$ cat config.mk
export PLATFORM = ihp-sg13g2
export DESIGN_NAME = lifo_port_arbiter_flat
export DESIGN_NICKNAME = d
export VERILOG_FILES = /design/src/rtl/lifo_port_arbiter_pkg.sv /design/src/rtl/lifo_port_arbiter_if.sv /design/src/rtl/lifo_port_arbiter_rr.sv /design/src/rtl/lifo_port_arbiter.sv /design/src/flat_wrapper.sv
export SDC_FILE = /design/constraint.sdc
export NUM_CORES = 1
export LEC_CHECK = 0
export BUFFER_PORTS_ARGS = -buffer_cell sg13g2_buf_4
export CAP_MARGIN = 10
export CORE_AREA = 35 35 121 124
export DETAILED_ROUTE_END_ITERATION = 8
export DIE_AREA = 0 0 156 159
export PLACE_DENSITY = 0.87
export SLEW_MARGIN = 20
export SYNTH_ARGS = -nofsm -noshare
export SYNTH_HDL_FRONTEND = slang
export SYNTH_HIERARCHICAL = 1
export SYNTH_SLANG_ARGS = --single-unit
$ cat constraint.sdc
create_clock -name clk -period 3.9 [get_ports clk]
set_input_delay 0.195 -clock clk [delete_from_list [all_inputs] [get_ports clk]]
set_output_delay 0.195 -clock clk [all_outputs]
set_load 0.05 [all_outputs]
$ cat src/rtl/lifo_port_arbiter_pkg.sv
// Shared types and width helpers for lifo_port_arbiter and its sub-blocks.
package lifo_arb_pkg;

  typedef enum logic [1:0] {
    IDLE  = 2'd0,
    ISSUE = 2'd1,
    FLUSH = 2'd2
  } lifo_arb_state_t;

  localparam int unsigned N_DEF     = 3;
  localparam int unsigned W_DEF     = 10;
  localparam int unsigned DEPTH_DEF = 16;

  // Requester-id and occupancy widths for the default configuration.
  localparam int unsigned ID_W  = (N_DEF > 1) ? $clog2(N_DEF) : 1;
  localparam int unsigned LVL_W = $clog2(DEPTH_DEF + 1);

  function automatic int unsigned id_width(input int unsigned n);
    return (n > 1) ? $clog2(n) : 1;
  endfunction

  function automatic int unsigned lvl_width(input int unsigned depth);
    return $clog2(depth + 1);
  endfunction

endpackage

$ cat src/rtl/lifo_port_arbiter_if.sv
// Bundle of requester, response and lifo-side signals of lifo_port_arbiter.
// slave = arbiter view, master = requesters + lifo view.
// Optional high-water-mark port pair is present when LIFO_ARB_HWM_EN is defined.
interface lifo_port_arbiter_if
  import lifo_arb_pkg::*;
#(
  parameter int unsigned N     = N_DEF,
  parameter int unsigned W     = W_DEF,
  parameter int unsigned DEPTH = DEPTH_DEF
);
  localparam int unsigned IW = id_width(N);
  localparam int unsigned LW = lvl_width(DEPTH);

  logic [N-1:0]         req;
  logic [N-1:0]         req_push;
  logic [N-1:0][W-1:0]  req_data;
  logic                 flush;
  logic [N-1:0]         gnt;
  logic                 rsp_valid;
  logic [W-1:0]         rsp_data;
  logic [IW-1:0]        rsp_id;
  logic                 rsp_err;
  logic                 busy;
  logic [LW-1:0]        level;
  logic                 lifo_write;
  logic                 lifo_read;
  logic [W-1:0]         lifo_datain;
  logic [W-1:0]         lifo_dataout;
  logic                 lifo_val;
  logic                 lifo_full;

`ifdef LIFO_ARB_HWM_EN
  logic [LW-1:0]        hwm;
  logic                 hwm_clr;

  modport slave (
    input  req, req_push, req_data, flush, lifo_dataout, lifo_val, lifo_full, hwm_clr,
    output gnt, rsp_valid, rsp_data, rsp_id, rsp_err, busy, level,
           lifo_write, lifo_read, lifo_datain, hwm
  );
  modport master (
    output req, req_push, req_data, flush, lifo_dataout, lifo_val, lifo_full, hwm_clr,
    input  gnt, rsp_valid, rsp_data, rsp_id, rsp_err, busy, level,
           lifo_write, lifo_read, lifo_datain, hwm
  );
`else
  modport slave (
    input  req, req_push, req_data, flush, lifo_dataout, lifo_val, lifo_full,
    output gnt, rsp_valid, rsp_data, rsp_id, rsp_err, busy, level,
           lifo_write, lifo_read, lifo_datain
  );
  modport master (
    output req, req_push, req_data, flush, lifo_dataout, lifo_val, lifo_full,
    input  gnt, rsp_valid, rsp_data, rsp_id, rsp_err, busy, level,
           lifo_write, lifo_read, lifo_datain
  );
`endif

endinterface

$ cat src/rtl/lifo_port_arbiter_rr.sv
// rr_arbiter: combinational round-robin pick of the first requester at or after ptr_i.
module rr_arbiter
  import lifo_arb_pkg::*;
#(
  parameter  int unsigned N  = N_DEF,
  localparam int unsigned IW = id_width(N)
) (
  input  logic [N-1:0]  req_i,
  input  logic [IW-1:0] ptr_i,
  output logic [N-1:0]  gnt_o,
  output logic [IW-1:0] idx_o,
  output logic          vld_o
);

  logic [IW-1:0] cand;

  // Scan requesters starting at the pointer; the first one found wins.
  always_comb begin
    // NOTE: every combinational output gets a default before any branch so no latch is inferred.
    gnt_o = '0;
    idx_o = '0;
    vld_o = 1'b0;
    cand  = '0;
    for (int unsigned off = 0; off < N; off++) begin
      cand = IW'((32'(ptr_i) + off) % N);
      if (!vld_o && req_i[cand]) begin
        vld_o       = 1'b1;
        idx_o       = cand;
        gnt_o[cand] = 1'b1;
      end
    end
  end

endmodule

$ cat src/rtl/lifo_port_arbiter.sv
// lifo_port_arbiter: shares one lifo among N requesters with round-robin grants,
// its own occupancy count, tagged pop responses and a bulk flush.
// Optional feature macro: LIFO_ARB_HWM_EN adds hwm/hwm_clr (max level since reset).
module lifo_port_arbiter
  import lifo_arb_pkg::*;
#(
  parameter int unsigned N     = N_DEF,
  parameter int unsigned W     = W_DEF,
  parameter int unsigned DEPTH = DEPTH_DEF
) (
  input  logic                 clk,
  input  logic                 reset_n,
  lifo_port_arbiter_if.slave   arb
);

  localparam int unsigned   IW      = id_width(N);
  localparam int unsigned   LW      = lvl_width(DEPTH);
  localparam logic [LW-1:0] LVL_MAX = LW'(DEPTH);
  localparam logic [LW-1:0] LVL_ONE = LW'(1);

  lifo_arb_state_t state_q, state_d;
  logic [IW-1:0]   ptr_q, ptr_d;
  logic [IW-1:0]   op_id_q, op_id_d;
  logic [N-1:0]    gnt_q, gnt_d;
  logic            lifo_write_q, lifo_write_d;
  logic            lifo_read_q, lifo_read_d;
  logic [W-1:0]    lifo_datain_q, lifo_datain_d;
  logic            rsp_valid_q, rsp_valid_d;
  logic [W-1:0]    rsp_data_q, rsp_data_d;
  logic [IW-1:0]   rsp_id_q, rsp_id_d;
  logic            rsp_err_q, rsp_err_d;
  logic            busy_q, busy_d;
  logic [LW-1:0]   level_q, level_d;
  logic [LW-1:0]   flush_lvl;

  logic [N-1:0]    win_gnt;
  logic [IW-1:0]   win_idx;
  logic            win_vld;
  logic            full_i, empty_i;

  // Either our own count or the lifo's flags may declare full/empty; trust the stricter one.
  assign full_i  = (level_q == LVL_MAX) | arb.lifo_full;
  assign empty_i = (level_q == '0) | !arb.lifo_val;
  assign busy_d  = (state_d != IDLE);

  rr_arbiter #(.N(N)) u_rr (
    .req_i (arb.req),
    .ptr_i (ptr_q),
    .gnt_o (win_gnt),
    .idx_o (win_idx),
    .vld_o (win_vld)
  );

  // Next-state and registered-output decisions for the IDLE/ISSUE/FLUSH sequencer.
  always_comb begin
    state_d       = state_q;
    ptr_d         = ptr_q;
    op_id_d       = op_id_q;
    gnt_d         = '0;
    lifo_write_d  = 1'b0;
    lifo_read_d   = 1'b0;
    lifo_datain_d = '0;
    rsp_valid_d   = 1'b0;
    rsp_data_d    = rsp_data_q;
    rsp_id_d      = rsp_id_q;
    rsp_err_d     = 1'b0;
    level_d       = level_q;
    flush_lvl     = level_q;
    case (state_q)
      IDLE: begin
        if (arb.flush) begin
          // Flush wins over requests; they simply stay pending.
          state_d     = FLUSH;
          lifo_read_d = !empty_i;
        end else if (win_vld) begin
          state_d = ISSUE;
          gnt_d   = win_gnt;
          op_id_d = win_idx;
          ptr_d   = (win_idx == IW'(N - 1)) ? '0 : win_idx + IW'(1);
          if (arb.req_push[win_idx] && !full_i) begin
            lifo_write_d  = 1'b1;
            lifo_datain_d = arb.req_data[win_idx];
          end else if (!arb.req_push[win_idx] && !empty_i) begin
            lifo_read_d = 1'b1;
          end else begin
            rsp_err_d = 1'b1;
            rsp_id_d  = win_idx;
          end
        end
      end
      ISSUE: begin
        // The lifo acts on the strobes at the end of this cycle; the count follows it.
        state_d = IDLE;
        if (lifo_write_q && level_q != LVL_MAX) begin
          level_d = level_q + LVL_ONE;
        end
        if (lifo_read_q) begin
          if (level_q != '0) begin
            level_d = level_q - LVL_ONE;
          end
          rsp_valid_d = 1'b1;
          rsp_data_d  = arb.lifo_dataout;
          rsp_id_d    = op_id_q;
        end
      end
      FLUSH: begin
        // Account for the read in flight before deciding whether another is needed.
        if (lifo_read_q && level_q != '0) begin
          flush_lvl = level_q - LVL_ONE;
        end
        level_d = flush_lvl;
        if (flush_lvl != '0 && arb.lifo_val) begin
          lifo_read_d = 1'b1;
        end else begin
          state_d = IDLE;
        end
      end
      default: state_d = IDLE;
    endcase
  end

  // State and output registers; reset clears everything, dropping any pending response.
  always_ff @(posedge clk or negedge reset_n) begin
    // NOTE: sequential state uses non-blocking assignments so every register samples pre-edge values.
    if (!reset_n) begin
      state_q       <= IDLE;
      ptr_q         <= '0;
      op_id_q       <= '0;
      gnt_q         <= '0;
      lifo_write_q  <= 1'b0;
      lifo_read_q   <= 1'b0;
      lifo_datain_q <= '0;
      rsp_valid_q   <= 1'b0;
      rsp_data_q    <= '0;
      rsp_id_q      <= '0;
      rsp_err_q     <= 1'b0;
      busy_q        <= 1'b0;
      level_q       <= '0;
    end else begin
      state_q       <= state_d;
      ptr_q         <= ptr_d;
      op_id_q       <= op_id_d;
      gnt_q         <= gnt_d;
      lifo_write_q  <= lifo_write_d;
      lifo_read_q   <= lifo_read_d;
      lifo_datain_q <= lifo_datain_d;
      rsp_valid_q   <= rsp_valid_d;
      rsp_data_q    <= rsp_data_d;
      rsp_id_q      <= rsp_id_d;
      rsp_err_q     <= rsp_err_d;
      busy_q        <= busy_d;
      level_q       <= level_d;
    end
  end

  assign arb.gnt         = gnt_q;
  assign arb.rsp_valid   = rsp_valid_q;
  assign arb.rsp_data    = rsp_data_q;
  assign arb.rsp_id      = rsp_id_q;
  assign arb.rsp_err     = rsp_err_q;
  assign arb.busy        = busy_q;
  assign arb.level       = level_q;
  assign arb.lifo_write  = lifo_write_q;
  assign arb.lifo_read   = lifo_read_q;
  assign arb.lifo_datain = lifo_datain_q;

`ifdef LIFO_ARB_HWM_EN
  logic          lvl_inc_q;
  logic [LW-1:0] hwm_q, hwm_d;

  // Clear wins unless the level has just risen, in which case the new level is taken.
  always_comb begin
    hwm_d = arb.hwm_clr ? '0 : hwm_q;
    if (lvl_inc_q && level_q > hwm_d) begin
      hwm_d = level_q;
    end
  end

  // High-water-mark register, one cycle behind the level it tracks.
  always_ff @(posedge clk or negedge reset_n) begin
    if (!reset_n) begin
      lvl_inc_q <= 1'b0;
      hwm_q     <= '0;
    end else begin
      lvl_inc_q <= (level_d > level_q);
      hwm_q     <= hwm_d;
    end
  end

  assign arb.hwm = hwm_q;
`endif

endmodule
$ cat src/flat_wrapper.sv
// flat-port wrapper written by rule: the top's interface ports become plain ports
module lifo_port_arbiter_flat import lifo_arb_pkg::*;
#(
  parameter int unsigned N     = N_DEF,
  parameter int unsigned W     = W_DEF,
  parameter int unsigned DEPTH = DEPTH_DEF
)
  (clk, reset_n, arb_req, arb_req_push, arb_req_data, arb_flush, arb_lifo_dataout, arb_lifo_val, arb_lifo_full, arb_gnt, arb_rsp_valid, arb_rsp_data, arb_rsp_id, arb_rsp_err, arb_busy, arb_level, arb_lifo_write, arb_lifo_read, arb_lifo_datain);
  lifo_port_arbiter_if #(.N(N), .W(W), .DEPTH(DEPTH)) arb_i ();
  input  logic clk;
  input  logic reset_n;
  input wire logic [$bits(arb_i.req)-1:0] arb_req;
  input wire logic [$bits(arb_i.req_push)-1:0] arb_req_push;
  input wire logic [$bits(arb_i.req_data)-1:0] arb_req_data;
  input wire logic [$bits(arb_i.flush)-1:0] arb_flush;
  input wire logic [$bits(arb_i.lifo_dataout)-1:0] arb_lifo_dataout;
  input wire logic [$bits(arb_i.lifo_val)-1:0] arb_lifo_val;
  input wire logic [$bits(arb_i.lifo_full)-1:0] arb_lifo_full;
  output wire logic [$bits(arb_i.gnt)-1:0] arb_gnt;
  output wire logic [$bits(arb_i.rsp_valid)-1:0] arb_rsp_valid;
  output wire logic [$bits(arb_i.rsp_data)-1:0] arb_rsp_data;
  output wire logic [$bits(arb_i.rsp_id)-1:0] arb_rsp_id;
  output wire logic [$bits(arb_i.rsp_err)-1:0] arb_rsp_err;
  output wire logic [$bits(arb_i.busy)-1:0] arb_busy;
  output wire logic [$bits(arb_i.level)-1:0] arb_level;
  output wire logic [$bits(arb_i.lifo_write)-1:0] arb_lifo_write;
  output wire logic [$bits(arb_i.lifo_read)-1:0] arb_lifo_read;
  output wire logic [$bits(arb_i.lifo_datain)-1:0] arb_lifo_datain;
  assign arb_i.req = arb_req;
  assign arb_i.req_push = arb_req_push;
  assign arb_i.req_data = arb_req_data;
  assign arb_i.flush = arb_flush;
  assign arb_i.lifo_dataout = arb_lifo_dataout;
  assign arb_i.lifo_val = arb_lifo_val;
  assign arb_i.lifo_full = arb_lifo_full;
  assign arb_gnt = arb_i.gnt;
  assign arb_rsp_valid = arb_i.rsp_valid;
  assign arb_rsp_data = arb_i.rsp_data;
  assign arb_rsp_id = arb_i.rsp_id;
  assign arb_rsp_err = arb_i.rsp_err;
  assign arb_busy = arb_i.busy;
  assign arb_level = arb_i.level;
  assign arb_lifo_write = arb_i.lifo_write;
  assign arb_lifo_read = arb_i.lifo_read;
  assign arb_lifo_datain = arb_i.lifo_datain;
  lifo_port_arbiter #(.N(N), .W(W), .DEPTH(DEPTH)) u_core (.clk(clk), .reset_n(reset_n), .arb(arb_i));
endmodule
==> Word-level counts from Yosys, hierarchy flattened <==
Index checks and enable logic that the tools add are counted.
{ "classes": {"addsub": 5, "multipliers": 0, "eq_ne": 10, "n_bitwise": 5, "mux": 66, "shift": 0, "n_lt_le_gt_ge": 7, "reduce_logical": 26, "div_mod_pow": 3} }
{ "op_table": {"columns": ["op", "n"], "rows": [
  ["remainder unit 32 x 2 -> 32 bit (second input constant)", 2],
  ["two-way mux 10 bit", 5],
  ["remainder unit 2 x 2 -> 32 bit (second input constant)", 1],
  ["two-way mux 1 bit", 26],
  ["two-way mux 5 bit", 5],
  ["two-way mux 2 bit", 12],
  ["binary-select mux 10 bit (select 2 bit)", 1],
  ["two-way mux 3 bit", 6],
  ["< comparator 2 x 3 -> 1 bit (second input constant)", 4],
  ["logical AND 1 bit", 10],
  ["case mux 5 bit (2 select lines)", 1],
  ["nonzero test 5 bit", 2],
  ["binary-select mux 1 bit (select 2 bit)", 4],
  ["inequality test 2 bit (second input constant)", 4],
  ["case mux 2 bit (2 select lines)", 2],
  ["demux 1 bit (select 2 bit)", 3],
  [">= comparator 2 x 1 -> 1 bit (second input constant)", 3],
  ["zero test 1 bit", 6],
  ["bitwise OR 3 bit", 2],
  ["AND reduction 6 bit", 1],
  ["nonzero test 2 bit", 3],
  ["adder 5 x 1 -> 5 bit (second input constant)", 1],
  ["== test 5 bit (second input constant)", 1],
  ["zero test 5 bit", 1],
  ["other kinds (14)", 16]
]} }
{ "word_totals": {"mem_bits_rw": 0, "mem_bits_ro": 0, "in_bits": 51, "elab_cells": 135, "latchBits": 0, "n_memories": 0, "out_inout_bits": 35, "ff_bits": 41} }

==> Logic depth before layout (Yosys ltp) <==
Gate-level depths: netlist (run 1).
{ "depth": {"ltp_word": 19, "ltp_mapped": 10, "mapped_depth_nobuf": 8} }

==> By module <==
Netlist (run 1), hierarchy kept.
{ "by_module_without_submodules": {"columns": ["mod", "cells_per_inst", "area_per_inst_um2", "instances", "seq_area_each_um2"], "rows": [
  ["lifo_port_arbiter", 202, 3753.4, 1, 2008.5],
  ["rr_arbiter", 15, 130.6, 1, 0.0]
]} }

==> Worst setup path after synthesis (run 1) <==
Ideal clock, no wire load.
{ "synth_timing": {"path_kind": "input -> register", "from": "input arb_req[0]", "to": "register u_core.rsp_id_q[0] (netlist: u_core/arb.rsp_id[0])", "path_slack_ps": 2490, "t_required_ps": 3769, "path_buffers": 2, "cell_stages": 10, "setup_ps": 131, "arrival_ps": 1279, "cell_sequence": "inv_1 o21ai_1 a21oi_1 buf_1 buf_4 mux2_1 a22oi_1 mux2_2 mux2_1 nand4_1"} }
{ "synth_between": {"elab_chain_len": 15, "word_cells_on_any_way": 30, "cone_classes": "eq/ne (3); mux (19); reduce/logical (8)"} }
{ "synth_lines": {"columns": ["element", "line_no", "rtl"], "rows": [
  ["from (decl)", "flat_wrapper.sv:12", "input wire logic [$bits(arb_i.req)-1:0] arb_req;"],
  ["binary-select mux 1 bit (select 2 bit)", "lifo_port_arbiter_rr.sv:26", "if (!vld_o && req_i[cand]) begin"],
  ["two-way mux 1 bit (implied by the code)", "lifo_port_arbiter_rr.sv:26", null],
  ["two-way mux 1 bit", "lifo_port_arbiter_rr.sv:26", null],
  ["zero test 1 bit", "lifo_port_arbiter_rr.sv:26", null],
  ["logical AND 1 bit", "lifo_port_arbiter_rr.sv:26", null],
  ["two-way mux 1 bit", "lifo_port_arbiter_rr.sv:26", null],
  ["zero test 1 bit", "lifo_port_arbiter_rr.sv:26", null],
  ["logical AND 1 bit", "lifo_port_arbiter_rr.sv:26", null],
  ["two-way mux 2 bit *", "lifo_port_arbiter_rr.sv:26", null],
  ["via u_core.win_idx[0]", "lifo_port_arbiter.sv:37", "logic [IW-1:0] win_idx;"],
  ["binary-select mux 1 bit (select 2 bit)", "lifo_port_arbiter.sv:80, lifo_port_arbiter.sv:83", null],
  ["two-way mux 1 bit (implied by the code)", "lifo_port_arbiter.sv:80, lifo_port_arbiter.sv:83", null],
  ["zero test 1 bit", "lifo_port_arbiter.sv:83", "end else if (!arb.req_push[win_idx] && !empty_i) begin"],
  ["logical AND 1 bit", "lifo_port_arbiter.sv:83", null],
  ["inequality test 2 bit (no line)", null, null],
  ["AND reduction 6 bit (no line)", null, null],
  ["to (signal assigned)", "lifo_port_arbiter.sv:149", "rsp_id_q <= rsp_id_d;"],
  ["to (decl)", "lifo_port_arbiter.sv:30", "logic [IW-1:0] rsp_id_q, rsp_id_d;"]
]} }
The timed path passes the listed nets; every way through them passes the cells marked *. The select of a mux whose other input is x is not followed.
A chain may end at the register's enable or synchronous reset.

==> Final worst setup path (run 1) <==
{ "layout_timing": {"from": "register u_core.ptr_q[0]", "to": "register u_core.lifo_datain_q[4] (netlist: u_core/arb.lifo_datain[4])"} }
{ "layout_between": {"elab_chain_len": 17, "word_cells_on_any_way": 30, "cone_classes": "add/sub (2); div (3); mux (20); reduce/logical (5)"} }
{ "layout_lines": {"columns": ["element", "line_no", "rtl"], "rows": [
  ["from (decl)", "lifo_port_arbiter.sv:22", "logic [IW-1:0] ptr_q, ptr_d;"],
  ["from (signal assigned)", "lifo_port_arbiter.sv:141", "ptr_q <= ptr_d;"],
  ["parallel branches: the longest is 14 deep, another holds remainder unit 32 x 2 -> 32 bit", null, null],
  ["two-way mux 10 bit *", "lifo_port_arbiter.sv:75", "end else if (win_vld) begin"],
  ["two-way mux 10 bit *", "lifo_port_arbiter.sv:71", "if (arb.flush) begin"],
  ["two-way mux 10 bit *", "lifo_port_arbiter.sv:69", "case (state_q)"],
  ["via u_core.lifo_datain_d[4]", "lifo_port_arbiter.sv:27", "logic [W-1:0] lifo_datain_q, lifo_datain_d;"],
  ["to (signal assigned)", "lifo_port_arbiter.sv:146", "lifo_datain_q <= lifo_datain_d;"],
  ["to (decl)", "lifo_port_arbiter.sv:27", null]
]} }
Mark *: on every way through the listed nets, which the timed path passes. The select of a mux whose other input is x is not followed.

==> impl_results.md, run 1 <==
* Crit path required time at 4000 ps
* CP Launch Type: flop
* Net count, final at 372
* Die height at 159 µm
* Avg Inst Size Synth at 17.9 µm²
* Antenna violations before repair at 0
* VDD IR-drop max at 1.59 mV
* Post-CTS setup buffer count at 0
* Ranking of synthesized cells by area: dfrbpq_1, mux2_1, a22oi_1
* Crit-path cells: nor2b_2, o21ai_1, a21oi_1, nor2b_1, a22oi_1, or4_2, buf_1, nor2_1
* Max-Slew Margin vs Limit at 76.0%
* Worst-Skew Late Latency at 220 ps
* Clock Skew at around 5 ps
* CTS buffer count at 9
* Slowest cell on the critical path: or4_2
* Starting Density at ~54%
* Syn. warnings at 5
* CTS Buffer Depth at 2
* Tap cells at 0
* # clock sinks at 41
* Vias per cell at approximately 5.8
* Unrepaired setup endpoints after global routing: false
* DR WL/cell at 30.0 µm
* Core Util, Final at between 70 and 80%
* FILL cells at 317
* Final worst-path cycle share at 42.8%
* Die Area at 24800 µm²
* H-tree Lvls at 3
* Hold buffers post-CTS at 0
* Outcome: finished, final reports clean
* Power per Cell Area at just under 300 nW/µm²
* Gr usage total at 5.23%
* Slew @ Worst Pin at 601 ps
* Core Box Area at roughly 7000 µm²
* Hold Path Origin: arb_lifo_val
* Post-route ant nets at 0
* Total Wirelength at 9770 µm
* Syn nets at about 270
* Vias in the first global route at 1895
* Final Hold Viols at 0
* Hold Path Class: in2reg
* Die span in x at 156 µm
* Total negative slack at 0 ps
* Fmax at 599 MHz
* Worst R2R Start: u_core/ptr_q[0]$_DFFE_PN0P_
* Final antenna diode count at 0
* Rows at 22
* Register bit total from synthesis at between 40 and 50
* Clk root buf: buf_4
* Max-cap violation count at 0
* Buffers on Ports at 85
* CP max stage delay at 290 ps
* Synth Instances at 217
* CP Data Arrival Time at 1770 ps
* Dpl hpwl at 8360 µm
* Worst-path maximum fanout at 8
* Leak Pwr at 157 nW
* Io pins at 86
* Max-fanout violation count at 0
* First-pass GRT wire length at roughly 14000 µm
* Unique masters post-synth at 32
* DRT Pass-1 Iters at 4
* Gpl congestion at 0.562
* Family with the most delay on the worst path: simple AND/OR/NAND/NOR gates
* Starting DRT DRC Count at roughly 140
* Sequential fraction of the synthesis area at 51.7%
* Drt drc at 0
* CTS resizes at 0
* # setup viols final at 0
* Critical Path Start: u_core/ptr_q[0]$_DFFE_PN0P_
* Share of cells above drive strength 1 at 31.9%
* Area growth syn-to-layout at 36.2%
* WP buf/inv at 1
* GRT overflow at 0
* Min cycle time layout at 1670 ps
* WS Path Type: reg2reg
* Cell area after synthesis at slightly below 4000 µm²
* Final WS setup at about 2200 ps
* Pin count of the biggest net entering global routing at 9
* Post-synth top area cell: dfrbpq_1
* TritonCTS clock tree: done
* Setup crit end kind: flop
* CTS clk-pin slew, worst paths at approximately 50 ps
* Pre-CTS setup slack at 2210 ps
* Yosys top cell area share at approximately half
* Max Slew Vio Count at 0
* Vias at between 1500 and 2000
[layout by cell type, fill, tap and decap left out, drive strengths merged]
cell    netlist  final
nor2b         9      9
xnor2         1      1
a21o          3      3
or4           2      2
and3          2      2
a21oi         9      9
a22oi        17     17
and2          5      5
o21ai        14     14
or3           1      1
nand4         4      4
nor2         15     15
nor4          2      2
nand2        14     14
nand2b        3      3
or2           3      3
a221oi        1      1
buf          13    115
nand3        11     11
inv          17     24
dfrbpq       41     41
mux2         27     27
nor3          3      3
[Yosys cell counts, drive strengths merged]
cell type / count
or2: 3
dfrbpq: 41
a22oi: 17
and2: 5
a21o: 3
and3: 2
o21ai: 14
nand2: 14
or4: 2
a221oi: 1
mux2: 27
buf: 13
nand3: 11
nor2b: 9
inv: 17
nor2: 15
nand2b: 3
xnor2: 1
nor3: 3
a21oi: 9
nand4: 4
nor4: 2
or3: 1
[report_power, final]
group | switching (mW) | total [mW] | internal (mW)
clock | 0.0933 | 0.183 | 0.0900
sequential | 0.0637 | 0.796 | 0.732
combinational | 0.339 | 0.595 | 0.256
total | 0.496 | 1.57 | 1.08
[per-stage QoR]
step | instance area, µm² | std cells | hold WS, ps | power, mW
after detailed placement | 5120 | 310 | 297 | 1.40
after global routing | 5290 | 326 | 134 | 1.65
after floorplan | 3880 | 217 | 278 | 1.19
final | 5290 | 326 | 150 | 1.57
after global placement | 5120 | 310 | 293 | 1.39
after CTS | 5290 | 326 | 143 | 1.59
[layout make-up]
class                           instances  area (µm²)  area share [%]
Clock buffer                            9         131            2.47
Clock inverter                          7        38.1           0.720
Inverter                               17        92.5            1.75
Multi-Input combinational cell        146        1640            30.9
Timing Repair Buffer                  106        1390            26.2
Sequential cell                        41        2010            37.9
[cell families (layout without fill, tap and decap cells)]
group	after synthesis	after routing	synth area share [%]
muxes	27	27	12.7
AOI/OAI and AO/OA	44	44	11.5
and+or+nand+nor	74	74	17.6
DFF	41	41	51.7
buffers and inverters	30	139	6.17
xor gates and xnor gates	1	1	0.374
[layer usage]
metal	wire (µm)	global-route usage (%)	part of all wire [%]
Metal2	5390	13.7	55
Metal3	4180	7.79	43
Metal4	192	0	2.0
Metal5	11	0	0.11
[final timing paths]
path	endpoint	slack, ps	depth (start not counted)
max	u_core/arb.lifo_datain[4]$_DFF_PN0_	2230	8
min	u_core/arb.lifo_read$_DFF_PN0_	150	3
max reg2reg	u_core/arb.lifo_datain[4]$_DFF_PN0_	2230	8
min reg2reg	u_core/op_id_q[0]$_DFFE_PN0P_	310	2
max in group asynchronous	u_core/arb.rsp_data[2]$_DFFE_PN0P_	3000	4
min in group asynchronous	u_core/ptr_q[0]$_DFFE_PN0P_	190	1
[flip-flops by register name (all words and copies together) (netlist names)]
register / count
u_core/arb.lifo_read: 1
u_core/arb.lifo_write: 1
u_core/arb.busy: 1
u_core/arb.rsp_err: 1
u_core/arb.rsp_id: 2
u_core/op_id_q: 2
u_core/arb.rsp_valid: 1
u_core/arb.rsp_data: 10
u_core/arb.gnt: 3
u_core/arb.level: 5
u_core/arb.lifo_datain: 10
u_core/state_q: 2
u_core/ptr_q: 2
[worst reg2reg max path, stage delays in order, from the launching register on]
cell	delay, ps
dfrbpq_1	230
nor2b_2	150
o21ai_1	70
a21oi_1	210
nor2b_1	220
a22oi_1	150
or4_2	290
buf_1	160
nor2_1	80
Power figures use the tool's default switching activity.
==> run 2, diff against run 1 <==
CORE_AREA = 35 35 124 127   (was 35 35 121 124)
DIE_AREA = 0 0 159 162   (was 0 0 156 159)
PLACE_DENSITY = 0.82   (was 0.87)
clock period = 1.55 ns   (was 3.9 ns; I/O delays follow)
==> run 2 against run 1 <==
Maximum frequency grew 16%. Combinational power grew to 2.6 times the previous value. Utilization shrank 5.0 points. Register-to-register slack lost 2100 ps. Critical path depth is the same. Power grew to 2.5 times the previous value. Sequential share of layout area shrank 0.27 points. Worst setup slack lost 2100 ps. Routed wire length shrank 0.88%. Via count grew 0.42%. Sequential power grew 150%. Critical path type unchanged. Largest power group unchanged.
==> impl_results.md, run 2 (same netlist as run 1, synthesis figures left out) <==
* CP Data Arrival Time at 1540 ps (was 1770 ps)
* Reg2Reg Depth at 8 (unchanged)
* Core Box Area at 7720 µm² (was 7150 µm²)
* Unrepaired setup endpoints after global routing: false (unchanged)
* Crit-path cells: nor2b_2, o21ai_1, a21oi_1, nor2b_1, a22oi_1, or4_2, buf_2, nor2_1 (was nor2b_2, o21ai_1, a21oi_1, nor2b_1, a22oi_1, or4_2, buf_1, nor2_1)
* Starting Density at 50.3% (was 54.4%)
* H-tree Lvls at 3 (unchanged)
* GRT overflow at 0 (unchanged)
* Tap cells at 0 (unchanged)
* Family with the most delay on the worst path: simple AND/OR/NAND/NOR gates (unchanged)
* Hold Path Class: in2reg (unchanged)
* Design internal power at 2.72 mW (was 1.08 mW)
* Power per Cell Area at 747 nW/µm² (was 297 nW/µm²)
* Final worst-path cycle share at 92.6% (was 42.8%)
* Rows at 23 (was 22)
* Outcome: finished, final reports clean (unchanged)
* Max-Slew Margin vs Limit at 85.2% (was 76.0%)
* Max-cap violation count at 0 (unchanged)
* Vias in the first global route at 1924 (was 1895)
* Sequential Power Share at 50.1% (was 50.6%)
* # setup viols final at 0 (unchanged)
* Leak Pwr at 189 nW (was 157 nW)
* CTS buffer count at 9 (unchanged)
* Fmax at 697 MHz (was 599 MHz)
* Switching power share of the total at 31.6% (was 31.5%)
* Die Area at 25800 µm² (was 24800 µm²)
* Vias at 1893 (was 1885)
* Hold path depth at 3 (unchanged)
* Buffers on Ports at 85 (unchanged)
* Vias per cell at 5.72 (was 5.78)
* CP Launch Type: flop (unchanged)
* Area growth syn-to-layout at 37.2% (was 36.2%)
* Slew @ Worst Pin at 371 ps (was 601 ps)
* First-pass GRT wire length at 13900 µm (was 14100 µm)
* CTS Buffer Depth at 2 (unchanged)
* WP buf/inv at 1 (unchanged)
* Max Slew Vio Count at 0 (unchanged)
* Hold slack at 33.6 ps (was 150 ps)
* DRT Pass-1 Iters at 4 (unchanged)
* Setup crit end kind: flop (unchanged)
* Crit path required time at 1650 ps (was 4000 ps)
* WS Path Type: reg2reg (unchanged)
* Final Hold Viols at 0 (unchanged)
* Final antenna diode count at 0 (unchanged)
* Worst-Skew Late Latency at 230 ps (was 220 ps)
* CP Depth at 8 (unchanged)
* Worst-path maximum fanout at 8 (unchanged)
* Post-CTS setup buffer count at 0 (unchanged)
* Clock Skew at 6.21 ps (was 5.02 ps)
* # clock sinks at 41 (unchanged)
* Net count, final at 377 (was 372)
* Combinational cell fraction of total power at 38.1% (was 37.8%)
* Max-fanout violation count at 0 (unchanged)
* Total Wirelength at 9690 µm (was 9770 µm)
* Drt drc at 0 (unchanged)
* Share of cells above drive strength 1 at 31.7% (was 31.9%)
* Post-route ant nets at 0 (unchanged)
* Commonest cells after routing, fill and taps aside: buf_4, dfrbpq_1, mux2_1, buf_1, inv_1 (was buf_4, dfrbpq_1, mux2_1, inv_1, buf_1)
* Pin count of the biggest net entering global routing at 9 (unchanged)
* Commonest non-fill, non-tap cell in the layout: buf_4 (unchanged)
* FILL cells at 376 (was 317)
* Die height at 162 µm (was 159 µm)
* Clock power frac at 11.8% (was 11.7%)
* Min cycle time layout at 1430 ps (was 1670 ps)
* Slowest cell on the critical path: or4_2 (unchanged)
* Total negative slack at 0 ps (unchanged)
* Gpl congestion at 0.565 (was 0.562)
* DR WL/cell at 29.3 µm (was 30.0 µm)
* CTS clk-pin slew, worst paths at 40 ps (was 50 ps)
* Antenna violations before repair at 0 (unchanged)
* Starting DRT DRC Count at 102 (was 138)
* Die span in x at 159 µm (was 156 µm)
* VDD IR-drop max at 5.89 mV (was 1.59 mV)
* Clk root buf: buf_4 (unchanged)
* TritonCTS clock tree: done (unchanged)
* Io pins at 86 (unchanged)
* Sw Pwr at 1.26 mW (was 0.496 mW)
* Dpl hpwl at 8250 µm (was 8360 µm)
* CP max stage delay at 280 ps (was 290 ps)
* Gr usage total at 4.96% (was 5.23%)
run 2: changes by cell type in the layout (fill, tap and decap cells not counted):
cell | previous run | this run
buf_1 | 21 | 25
buf_2 | 0 | 1
run 2: cell type report:
cell class / count / area, µm² / area share, %
sequential: 41 / 2010 / 37.7
multi-input combinational: 146 / 1640 / 30.7
timing repair buffer: 111 / 1420 / 26.7
clock buffer: 9 / 131 / 2.45
inverter: 17 / 92.5 / 1.74
clock inverter: 7 / 38.1 / 0.715
run 2: per-stage QoR:
step                      power, mW  setup slack [ps]  std cells  utilization [%]  area [µm²]
after floorplan                3.00               201        217                -        3880
after global placement         3.50               192        315             66.8        5160
after detailed placement       3.54               113        315             66.8        5160
after CTS                      4.01              94.9        331             69.0        5330
after global routing           4.16              25.5        331             69.0        5330
final                          3.98               115        331             69.0        5330
run 2: metal layers:
| layer | vias to the layer above | wire [µm] | global-route usage (%) |
|---|---|---|---|
| Metal1 | 1015 | - | - |
| Metal2 | 839 | 5110 | 12.3 |
| Metal3 | 39 | 4380 | 8.01 |
| Metal4 | 0 | 201 | 0 |
| Metal5 | - | 0 | 0 |
run 2: what timing repair did:
| item | in CTS | in global routing |
|---|---|---|
| gates resized for setup | 0 | 1 |
| endpoints found under the hold margin | 0 | 0 |
| hold buffers | 0 | 0 |
| setup endpoints to repair | 0 | 3 |
run 2: worst paths after layout:
kind / startpoint / endpoint / slack [ps]
setup reg to reg: u_core/ptr_q[0]$_DFFE_PN0P_ / u_core/arb.lifo_datain[3]$_DFF_PN0_ / 120
hold reg to reg: u_core/op_id_q[1]$_DFFE_PN0P_ / u_core/op_id_q[1]$_DFFE_PN0P_ / 300
min in group asynchronous: reset_n / u_core/arb.gnt[2]$_DFF_PN0_ / 70
setup / recovery: u_core/ptr_q[0]$_DFFE_PN0P_ / u_core/arb.lifo_datain[3]$_DFF_PN0_ / 120
max in group asynchronous: reset_n / u_core/arb.lifo_datain[5]$_DFF_PN0_ / 980
hold / removal: arb_lifo_val / u_core/arb.lifo_read$_DFF_PN0_ / 30
run 2: power by group through the flow:
stage          logic, mW  registers, mW  clock network (mW)
3_5_place_dp        1.52           2.01                   0
2_1_floorplan      0.622           2.38                   0
4_1_cts             1.53           1.99               0.483
3_3_place_gp        1.50           2.00                   0
5_1_grt             1.62           2.01               0.525
6_report            1.52           1.99               0.469
run 2: tightest hold or removal path: stages:
cell and delay, ps:
buf_4 60, inv_1 50, a21oi_1 40
==> run 3, diff against run 2 <==
CORE_AREA = 35 35 176 109   (was 35 35 124 127)
DIE_AREA = 0 0 211 144   (was 0 0 159 162)
GPL_TIMING_DRIVEN = 0   (was unset)
PLACE_DENSITY = 0.68   (was 0.82)
==> run 3 against run 2 <==
Maximum frequency is 0.23% lower. Combinational power up 6%. Sequential cell count unchanged. Largest power group unchanged. Highest routed layer unchanged. Via count up 1.3%. Clock skew shrank 2.8 ps. Clock-buffer cell count unchanged. Sequential share of layout area fell by 1.6 points. Routed wire length up 7.8%. Cell count is 3.3% higher. First-iteration DRC count decreased by 22%. Clock power grew 54%.
==> impl_results.md, run 3 (same netlist as run 1, synthesis figures left out) <==
* First-pass GRT wire length at 15000 µm (was 13900 µm)
* Clk root buf: buf_8 (was buf_4)
* FILL cells at 515 (was 376)
* Buffers on Ports at 85 (unchanged)
* Combinational cell fraction of total power at 37.2% (was 38.1%)
* Core Box Area at 9570 µm² (was 7720 µm²)
* WP buf/inv at 2 (was 1)
* Leak Pwr at 294 nW (was 189 nW)
* DRT Pass-1 Iters at 4 (unchanged)
* VDD IR-drop max at 4.97 mV (was 5.89 mV)
* Rows at 18 (was 23)
* Outcome: finished, final reports clean (unchanged)
* CTS buffer count at 9 (unchanged)
* Antenna violations before repair at 0 (unchanged)
* Die span in x at 211 µm (was 159 µm)
* Max-Slew Margin vs Limit at 87.6% (was 85.2%)
* Metal2 Wirelength at 6860 µm (was 5110 µm)
* Vias per cell at 5.61 (was 5.72)
* CTS Buffer Depth at 2 (unchanged)
* Total power at 4.34 mW (was 3.98 mW)
* Design internal power at 3.01 mW (was 2.72 mW)
* Die Area at 30400 µm² (was 25800 µm²)
* Tap cells at 0 (unchanged)
* Net count, final at 388 (was 377)
* Hold Path Origin: arb_lifo_val (unchanged)
* CTS clk-pin slew, worst paths at 30 ps (was 40 ps)
* Clock power frac at 16.6% (was 11.8%)
* Share of cells above drive strength 1 at 34.2% (was 31.7%)
* Worst-Skew Late Latency at 170 ps (was 230 ps)
* Unrepaired setup endpoints after global routing: false (unchanged)
* Drt drc at 0 (unchanged)
* DR WL Metal4 at 129 µm (was 201 µm)
* Max-cap violation count at 0 (unchanged)
* # setup viols final at 0 (unchanged)
* DR WL/cell at 30.5 µm (was 29.3 µm)
* Starting DRT DRC Count at 80 (was 102)
* Pin count of the biggest net entering global routing at 9 (unchanged)
* Routed wl Metal3 at 3460 µm (was 4380 µm)
* Critical Path Start: u_core/ptr_q[0]$_DFFE_PN0P_ (unchanged)
* Vias in the first global route at 1955 (was 1924)
* Pre-CTS setup slack at -112 ps (was 113 ps)
* Slowest cell on the critical path: dfrbpq_2 (was or4_2)
* Final Hold Viols at 0 (unchanged)
* Gpl congestion at 0.500 (was 0.565)
* CP Launch Type: flop (unchanged)
* Crit-path cells: o21ai_1, a21oi_2, buf_8, mux2_1, a22oi_1, buf_2, mux2_2, mux2_1, nand4_1 (was nor2b_2, o21ai_1, a21oi_1, nor2b_1, a22oi_1, or4_2, buf_2, nor2_1)
* Worst-path maximum fanout at 6 (was 8)
* Final WS setup at 112 ps (was 115 ps)
* Post-route ant nets at 0 (unchanged)
* Sw Pwr at 1.33 mW (was 1.26 mW)
* Io pins at 86 (unchanged)
* Starting Density at 40.6% (was 50.3%)
* Hold Path Class: in2reg (unchanged)
* Fmax at 695 MHz (was 697 MHz)
* Gr usage total at 4.50% (was 4.96%)
* WS Path Type: reg2reg (unchanged)
* Worst R2R Setup Slack at 110 ps (was 120 ps)
* Register area at 2010 µm² (about the same)
* Switching power share of the total at 30.6% (was 31.6%)
* Clock Skew at 3.40 ps (was 6.21 ps)
* Die height at 144 µm (was 162 µm)
* Dpl hpwl at 8910 µm (was 8250 µm)
* Max Slew Vio Count at 0 (unchanged)
* GRT overflow at 0 (unchanged)
* Top cell by count, worst path: mux2_1
* Commonest cells after routing, fill and taps aside: buf_4, dfrbpq_1, buf_1, mux2_1, inv_1 (was buf_4, dfrbpq_1, mux2_1, buf_1, inv_1)
* TritonCTS clock tree: done (unchanged)
* # clock sinks at 41 (unchanged)
* Area growth syn-to-layout at 43.5% (was 37.2%)
* H-tree Lvls at 3 (unchanged)
* Setup crit end kind: flop (unchanged)
* CP max stage delay at 200 ps (was 280 ps)
* Family with the most delay on the worst path: multiplexers (was simple AND/OR/NAND/NOR gates)
* Final antenna diode count at 0 (unchanged)
* Final worst-path cycle share at 92.8% (was 92.6%)
* Sequential Power Share at 46.2% (was 50.1%)
* Vias at 1918 (was 1893)
* Commonest non-fill, non-tap cell in the layout: buf_4 (unchanged)
* Max-fanout violation count at 0 (unchanged)
* Crit path required time at 1590 ps (was 1650 ps)
* Min cycle time layout at 1440 ps (was 1430 ps)
* Slew @ Worst Pin at 312 ps (was 371 ps)
* Worst R2R Start: u_core/ptr_q[0]$_DFFE_PN0P_ (unchanged)
* CP Data Arrival Time at 1480 ps (was 1540 ps)
* Power per Cell Area at 779 nW/µm² (was 747 nW/µm²)
* Total Wirelength at 10400 µm (was 9690 µm)
* Multi-input gate area at 1650 µm² (was 1640 µm²)
-- run 3: worst min-delay path, stage by stage --
cell,delay [ps]
buf_4,60
inv_1,50
a21oi_1,40
-- run 3: final timing paths --
path | endpoint | cells past startpoint
max in group asynchronous | u_core/arb.rsp_data[0]$_DFFE_PN0P_ | 3
min in group asynchronous | u_core/arb.lifo_datain[9]$_DFF_PN0_ | 2
worst max register to register | u_core/arb.rsp_id[1]$_DFFE_PN0P_ | 9
worst min register to register | u_core/op_id_q[0]$_DFFE_PN0P_ | 2
worst max-delay path | u_core/arb.rsp_id[1]$_DFFE_PN0P_ | 9
worst min-delay path | u_core/arb.lifo_read$_DFF_PN0_ | 3
-- run 3: area by class of cell --
cell class / count / share of cell area [%]
repair buffers: 110 / 25.6
flip-flops and latches: 41 / 36.1
multi-input cells: 146 / 29.5
clock buffers: 9 / 3.81
plain buffers: 12 / 2.70
inverters: 17 / 1.66
clock inverters: 7 / 0.684
-- run 3: metal layers --
metal   global-route usage [%]  share of wire (%)  vias up
Metal2                    13.0                 66      847
Metal5                       0                  0        -
Metal3                    5.67                 33       32
Metal1                       -                  -     1039
Metal4                       0                1.2        0
-- run 3: repair_timing --
action	4_1_cts	5_1_grt
endpoints found under the setup margin	8	10
setup buffers	3	3
hold endpoints to repair	0	0
pin swaps	1	3
hold buffers	0	0
gates resized for setup	3	5
-- run 3: stage by stage --
| step | cells | instance area (µm²) | hold WS (ps) | TNS (ps) | util (%) |
|---|---|---|---|---|---|
| 2_1_floorplan | 217 | 3880 | 175 | 0 | - |
| 3_3_place_gp | 302 | 5120 | 267 | 0 | 53.5 |
| 3_5_place_dp | 321 | 5260 | 268 | -802 | 54.9 |
| 4_1_cts | 340 | 5530 | 83.1 | 0 | 57.8 |
| 5_1_grt | 342 | 5570 | 75.4 | 0 | 58.2 |
| 6_report | 342 | 5570 | 87.6 | 0 | 58.2 |
-- run 3: power groups by stage --
stage	logic, mW	clock network (mW)	registers (mW)
2_1_floorplan	0.622	0	2.38
3_3_place_gp	1.53	0	2.02
3_5_place_dp	1.60	0	2.01
4_1_cts	1.62	0.733	2.01
5_1_grt	1.72	0.773	2.03
6_report	1.61	0.722	2.01
